==> config.mk <==
export PLATFORM = asap7
export DESIGN_NAME = alu_ctrl_seq
export DESIGN_NICKNAME = d
export VERILOG_FILES = /design/src/rtl/alu_ctrl_pkg.sv /design/src/rtl/alu_funct_lut.sv /design/src/rtl/alu_ctrl_seq.sv
export SDC_FILE = /design/constraint.sdc
export NUM_CORES = 1
export LEC_CHECK = 0
export BUFFER_PORTS_ARGS = -buffer_cell BUFx2_ASAP7_75t_R
export CAP_MARGIN = 10
export CORE_UTILIZATION = 57
export CORNER = BC
export CTS_CLUSTER_DIAMETER = 20
export DETAILED_ROUTE_END_ITERATION = 8
export PLACE_DENSITY = 0.82
export SYNTH_ARGS = -nofsm -noshare
export SYNTH_HDL_FRONTEND = slang
export SYNTH_SLANG_ARGS = --single-unit
export TNS_END_PERCENT = 20
==> constraint.sdc <==
# times in ps, capacitances in fF
create_clock -name clk -period 340 [get_ports clk]
set_input_delay 17 -clock clk [delete_from_list [all_inputs] [get_ports clk]]
set_output_delay 17 -clock clk [all_outputs]
set_load 3 [all_outputs]
==> src/rtl/alu_ctrl_pkg.sv <==
// Shared constants for the ALU control sequencer: ALU operation codes,
// instruction funct encodings, main-decoder classes and FSM states.
package alu_ctrl_pkg;

    localparam logic [3:0] CODE_AND = 4'b0000;
    localparam logic [3:0] CODE_OR  = 4'b0001;
    localparam logic [3:0] CODE_ADD = 4'b0010;
    localparam logic [3:0] CODE_XOR = 4'b0011;
    localparam logic [3:0] CODE_SUB = 4'b0100;
    localparam logic [3:0] CODE_MUL = 4'b0101;
    localparam logic [3:0] CODE_SLT = 4'b0110;
    localparam logic [3:0] CODE_NOR = 4'b0111;
    localparam logic [3:0] CODE_DIV = 4'b1101;

    localparam logic [5:0] FUNCT_ADD = 6'b100000;
    localparam logic [5:0] FUNCT_SUB = 6'b100010;
    localparam logic [5:0] FUNCT_AND = 6'b100100;
    localparam logic [5:0] FUNCT_OR  = 6'b100101;
    localparam logic [5:0] FUNCT_XOR = 6'b100110;
    localparam logic [5:0] FUNCT_NOR = 6'b100111;
    localparam logic [5:0] FUNCT_SLT = 6'b101010;
    localparam logic [5:0] FUNCT_MUL = 6'b011100;
    localparam logic [5:0] FUNCT_DIV = 6'b011010;

    localparam logic [1:0] ALUOP_ADD   = 2'b00;
    localparam logic [1:0] ALUOP_SUB   = 2'b01;
    localparam logic [1:0] ALUOP_FUNCT = 2'b10;

    // IDLE: waiting for a request; BUSY: multi-cycle op counting down;
    // DONE: result held on the output until consumed.
    typedef enum logic [1:0] {
        IDLE = 2'd0,
        BUSY = 2'd1,
        DONE = 2'd2
    } state_t;

endpackage

==> src/rtl/alu_funct_lut.sv <==
// Combinational decode of main-decoder class and funct field into an ALU
// code, an illegal flag and the multi-cycle class of the operation.
import alu_ctrl_pkg::*;

module alu_funct_lut (
    input  logic [1:0] alu_op,
    input  logic [5:0] funct,
    output logic [3:0] code,
    output logic       illegal,
    output logic       multi,
    output logic       is_div
);

    // Unmapped funct falls back to ADD with the illegal flag set.
    always_comb begin
        code    = CODE_ADD;
        illegal = 1'b0;
        multi   = 1'b0;
        is_div  = 1'b0;
        case (alu_op)
            ALUOP_SUB: code = CODE_SUB;
            ALUOP_FUNCT: begin
                case (funct)
                    FUNCT_ADD: code = CODE_ADD;
                    FUNCT_SUB: code = CODE_SUB;
                    FUNCT_AND: code = CODE_AND;
                    FUNCT_OR:  code = CODE_OR;
                    FUNCT_XOR: code = CODE_XOR;
                    FUNCT_NOR: code = CODE_NOR;
                    FUNCT_SLT: code = CODE_SLT;
                    FUNCT_MUL: begin
                        code  = CODE_MUL;
                        multi = 1'b1;
                    end
                    FUNCT_DIV: begin
                        code   = CODE_DIV;
                        multi  = 1'b1;
                        is_div = 1'b1;
                    end
                    default: illegal = 1'b1;
                endcase
            end
            default: code = CODE_ADD;
        endcase
    end

endmodule

==> src/rtl/alu_ctrl_seq.sv <==
// ALU control sequencer: accepts decode requests over a valid/ready
// handshake, models MUL/DIV latency with a down-counter and holds the
// resulting ALU control code on a valid/ready output.
//
// state | meaning
// IDLE  | ready for a request, no result pending
// BUSY  | multi-cycle op in flight, counter running down to 0
// DONE  | result valid, held until out_ready
import alu_ctrl_pkg::*;

module alu_ctrl_seq #(
    parameter int CTRL_W     = 4,
    parameter int MUL_CYCLES = 4,
    parameter int DIV_CYCLES = 16
) (
    input  logic              clk,
    input  logic              rst_n,
    input  logic              in_valid,
    output logic              in_ready,
    input  logic [1:0]        alu_op,
    input  logic [5:0]        funct,
    output logic              out_valid,
    input  logic              out_ready,
    output logic [CTRL_W-1:0] alu_ctrl,
    output logic              illegal,
    output logic              stall
);

    localparam int MAX_CYC = (MUL_CYCLES > DIV_CYCLES) ? MUL_CYCLES : DIV_CYCLES;
    localparam int CNT_W   = $clog2(MAX_CYC);
    localparam logic [CNT_W-1:0] MUL_LOAD = CNT_W'(MUL_CYCLES - 2);
    localparam logic [CNT_W-1:0] DIV_LOAD = CNT_W'(DIV_CYCLES - 2);

    state_t           state;
    logic [CNT_W-1:0] cnt;
    logic [3:0]       lut_code;
    logic             lut_illegal;
    logic             lut_multi;
    logic             lut_div;
    logic             accept;

    alu_funct_lut u_lut (
        .alu_op  (alu_op),
        .funct   (funct),
        .code    (lut_code),
        .illegal (lut_illegal),
        .multi   (lut_multi),
        .is_div  (lut_div)
    );

    // A finishing result and a new request may handshake in the same cycle.
    assign in_ready = rst_n & ((state == IDLE) | ((state == DONE) & out_ready));
    assign accept   = in_valid & in_ready;

    // Sequencer FSM with latency counter and registered outputs.
    always_ff @(posedge clk) begin
        if (!rst_n) begin
            state     <= IDLE;
            cnt       <= '0;
            out_valid <= 1'b0;
            alu_ctrl  <= '0;
            illegal   <= 1'b0;
            stall     <= 1'b0;
        end else begin
            case (state)
                IDLE, DONE: begin
                    if (accept) begin
                        alu_ctrl <= CTRL_W'(lut_code);
                        illegal  <= lut_illegal;
                        if (lut_multi) begin
                            state     <= BUSY;
                            cnt       <= lut_div ? DIV_LOAD : MUL_LOAD;
                            stall     <= 1'b1;
                            out_valid <= 1'b0;
                        end else begin
                            state     <= DONE;
                            stall     <= 1'b0;
                            out_valid <= 1'b1;
                        end
                    end else if ((state == DONE) && out_ready) begin
                        state     <= IDLE;
                        out_valid <= 1'b0;
                    end
                end
                BUSY: begin
                    if (cnt == '0) begin
                        state     <= DONE;
                        stall     <= 1'b0;
                        out_valid <= 1'b1;
                    end else begin
                        cnt <= cnt - CNT_W'(1);
                    end
                end
                default: begin
                    state     <= IDLE;
                    cnt       <= '0;
                    out_valid <= 1'b0;
                    stall     <= 1'b0;
                end
            endcase
        end
    end

endmodule
==> results.md <==
* Outcome: finished, final reports clean
* Leading cell types in the layout, fill and taps excluded: 22 x BUFx2, 18 x INVx1, 12 x DFFHQNx1
* Critical Path RT at 370 ps
* DR WL M3 at 90 um
* Routed Antenna Nets at 0
* Vias at 898
* Setup TNS at 0 ps
* Layout cell share with drive strength beyond 1 at 0.393
* Period minus WS final at 178 ps
* CP Class: flip-flop to flip-flop
* CTS hold repair buffers at 0
* Placer Congestion at 0.480
* Max-Cap Viols at 0
* Clock tree from TritonCTS: built
* Synthesized flop and latch total at 12
* Via-per-instance ratio at 6.03
* Synth unique cells at 26
* Nets@finish at 131
* Fillcell total at 116
* Skew-Pair Late Insertion Delay at 30 ps
* PD cells at 7710 nW/um2
* RSZ-0062 raised after global routing: no
* Commonest non-fill, non-tap cell in the layout: BUFx2
* Nature of the critical path endpoint: flip-flop
* Largest net degree at the start of global routing at 13
* Worst-margin pin slew at 39.6 ps
* Sequential share of the synthesized area at 0.313
* # DRC at 0
* Worst setup SP type: flip-flop
* Area growth, synth to finish at 20.7%
* PortBufs at 19
* Total congestion overflow at 0
* Final setup violation count at 0
* Overall routing resource usage at 0.0639
* Core area at 18.9 um2
* Adder-Cell Fraction of Synth Area at 0
* Synth warn at 1
* Relative slew slack at 0.876
* Primary FF master, synth: DFFHQNx1
* Setup Fix Bufs, Post-CTS at 0
* Post-detail-place hpwl at 162 um
* Reg power frac at 0.532
* Number of global-route vias before repair at 908
* Row count at 16
* Final critical-path share of the clock period at 0.524
* Io pins at 20
* Crit path DAT at 208 ps
* First-pass GRT wire length at 343 um
* Area leader, netlist: DFFHQNx1
* Final clock skew at 1.42 ps
* Mapped Avg Cell Area at 0.115 um2
* Post-cts repair resize count at 0
* Final WL at 198 um
* Root Driver: BUFx2
* Asr flop ratio synth at 0
* Net Sw Frac at 0.276
* Clock group share of total power at 0.276
* Post-synthesis xor/xnor area fraction at 0.0156
* TritonCTS Sinks at 12
* Htree depth at 1
* Placed Instances at 146
* Pleak at 8.30 nW
* Simple-Gate Fraction of Synth Area at 0.293
* Die ar. at 41.4 um2
* Chip width at 6.43 um
* VDD IR max at 2.68 mV
* 1st-iter DRT viols at 7
* Drt wl/cell at 1.33 um
* CTS clk-pin slew, worst paths at 15 ps
* M4 WL at 21 um
* Final std cells w/o fill at 149
* Max FO, Critical Path at 6
* CTS Buf Count at 3
* Fmax achieved at 5.61 GHz
* Maximum root-to-sink buffer count at 2
* Main combinational cell family by area after synthesis: simple AND/OR/NAND/NOR gates
* Hold WC Path Type: input port to flip-flop
* Top cells by area, synth: DFFHQNx1 31%, AND2x2 7.0%, INVx1 7.0%
* Syn Nets at 109
* Initial Util at 0.593
* Mapped Area at 11.2 um2
* Slew Viols, Final at 0
* Top-area cell type share of the netlist area at 0.313
* Hold Vio Cnt, Final at 0
* DR pass1 iterations at 3
* Switching Power at 28.8 uW
* Antenna diodes at 0
* Vert. Die Dim at 6.43 um
* P_int at 75.4 uW
* M2 WL at 73 um
* PnR Total Power at 104 uW
* Core Util, Final at 0.715
* Post-Synthesis Cells at 97
* Combinational fraction of design power at 0.191
* Compound-Gate Fraction of Synth Area at 0.289
[final timing paths]
kind | slack (ps) | to | from | cells past startpoint
hold reg to reg | 43 | alu_ctrl[2]$_SDFFE_PN0P_ | alu_ctrl[2]$_SDFFE_PN0P_ | 1
setup reg to reg | 162 | cnt[1]$_SDFFE_PN0P_ | state[0]$_SDFFE_PN0P_ | 5
hold / removal | 10 | alu_ctrl[3]$_SDFFE_PN0P_ | rst_n | 2
setup / recovery | 162 | cnt[1]$_SDFFE_PN0P_ | state[0]$_SDFFE_PN0P_ | 5
[Yosys cell counts, drive strengths merged (2+ instances only)]
master	n
AND2	9
AND3	8
AND4	2
AND5	2
AO21	7
AO32	2
AOI21	3
BUF	2
DFFHQN	12
INV	18
NAND2	5
NOR2	3
OA21	6
OA211	4
OAI21	2
OR3	4
OR4	2
[per-stage QoR]
step / worst slack [ps] / hold WS [ps] / area [um2]
2_1_floorplan: 152 / 31.8 / 11.2
3_3_place_gp: 158 / 42.3 / 13.3
3_5_place_dp: 157 / 41.5 / 13.3
4_1_cts: 162 / 9.82 / 13.5
5_1_grt: 157 / 10.0 / 13.5
6_report: 162 / 10.5 / 13.5
[cell type report]
cell class                 instances  area [um2]  share of cell area
multi-input combinational         65        6.69               0.495
sequential                        12        3.50               0.259
timing repair buffer              19        1.39               0.102
tap                               32       0.933              0.0690
inverter                          18       0.787              0.0583
clock buffer                       3       0.219              0.0162
[cell families (layout without fill, tap and decap cells)]
group	count (synthesis)	count (layout)
and+or+nand+nor	36	36
DFF	12	12
buffers and inverters	20	40
AOI/OAI and AO/OA	28	28
xor gates and xnor gates	1	1
[critical path: stages (launching register included)]
cell and delay [ps]:
DFFHQNx1 47, OA211x2 39, AND4x2 17, AO21x2 23, OA211x2 30, OA211x2 22
[routing by layer]
layer,vias up,GRT usage,share of wire
M1,379,-,-
M2,447,0.132,0.37
M3,57,0.120,0.45
M4,15,0.0253,0.11
M5,0,0.0383,0.061
M6,0,0,0
M7,-,0,0
[state kept, by name (all words and copies together), names as in the netlist]
signal	cells
illegal	1
out_valid	1
cnt	4
alu_ctrl	4
stall	1
state	1
[power by group through the flow]
stage          sequential (mW)  clock [mW]  combinational, mW
2_1_floorplan           0.0572           0             0.0137
4_1_cts                 0.0554      0.0292             0.0200
5_1_grt                 0.0554      0.0308             0.0209
3_5_place_dp            0.0573           0             0.0199
3_3_place_gp            0.0572           0             0.0198
6_report                0.0554      0.0288             0.0199
Power figures use the tool's default switching activity.
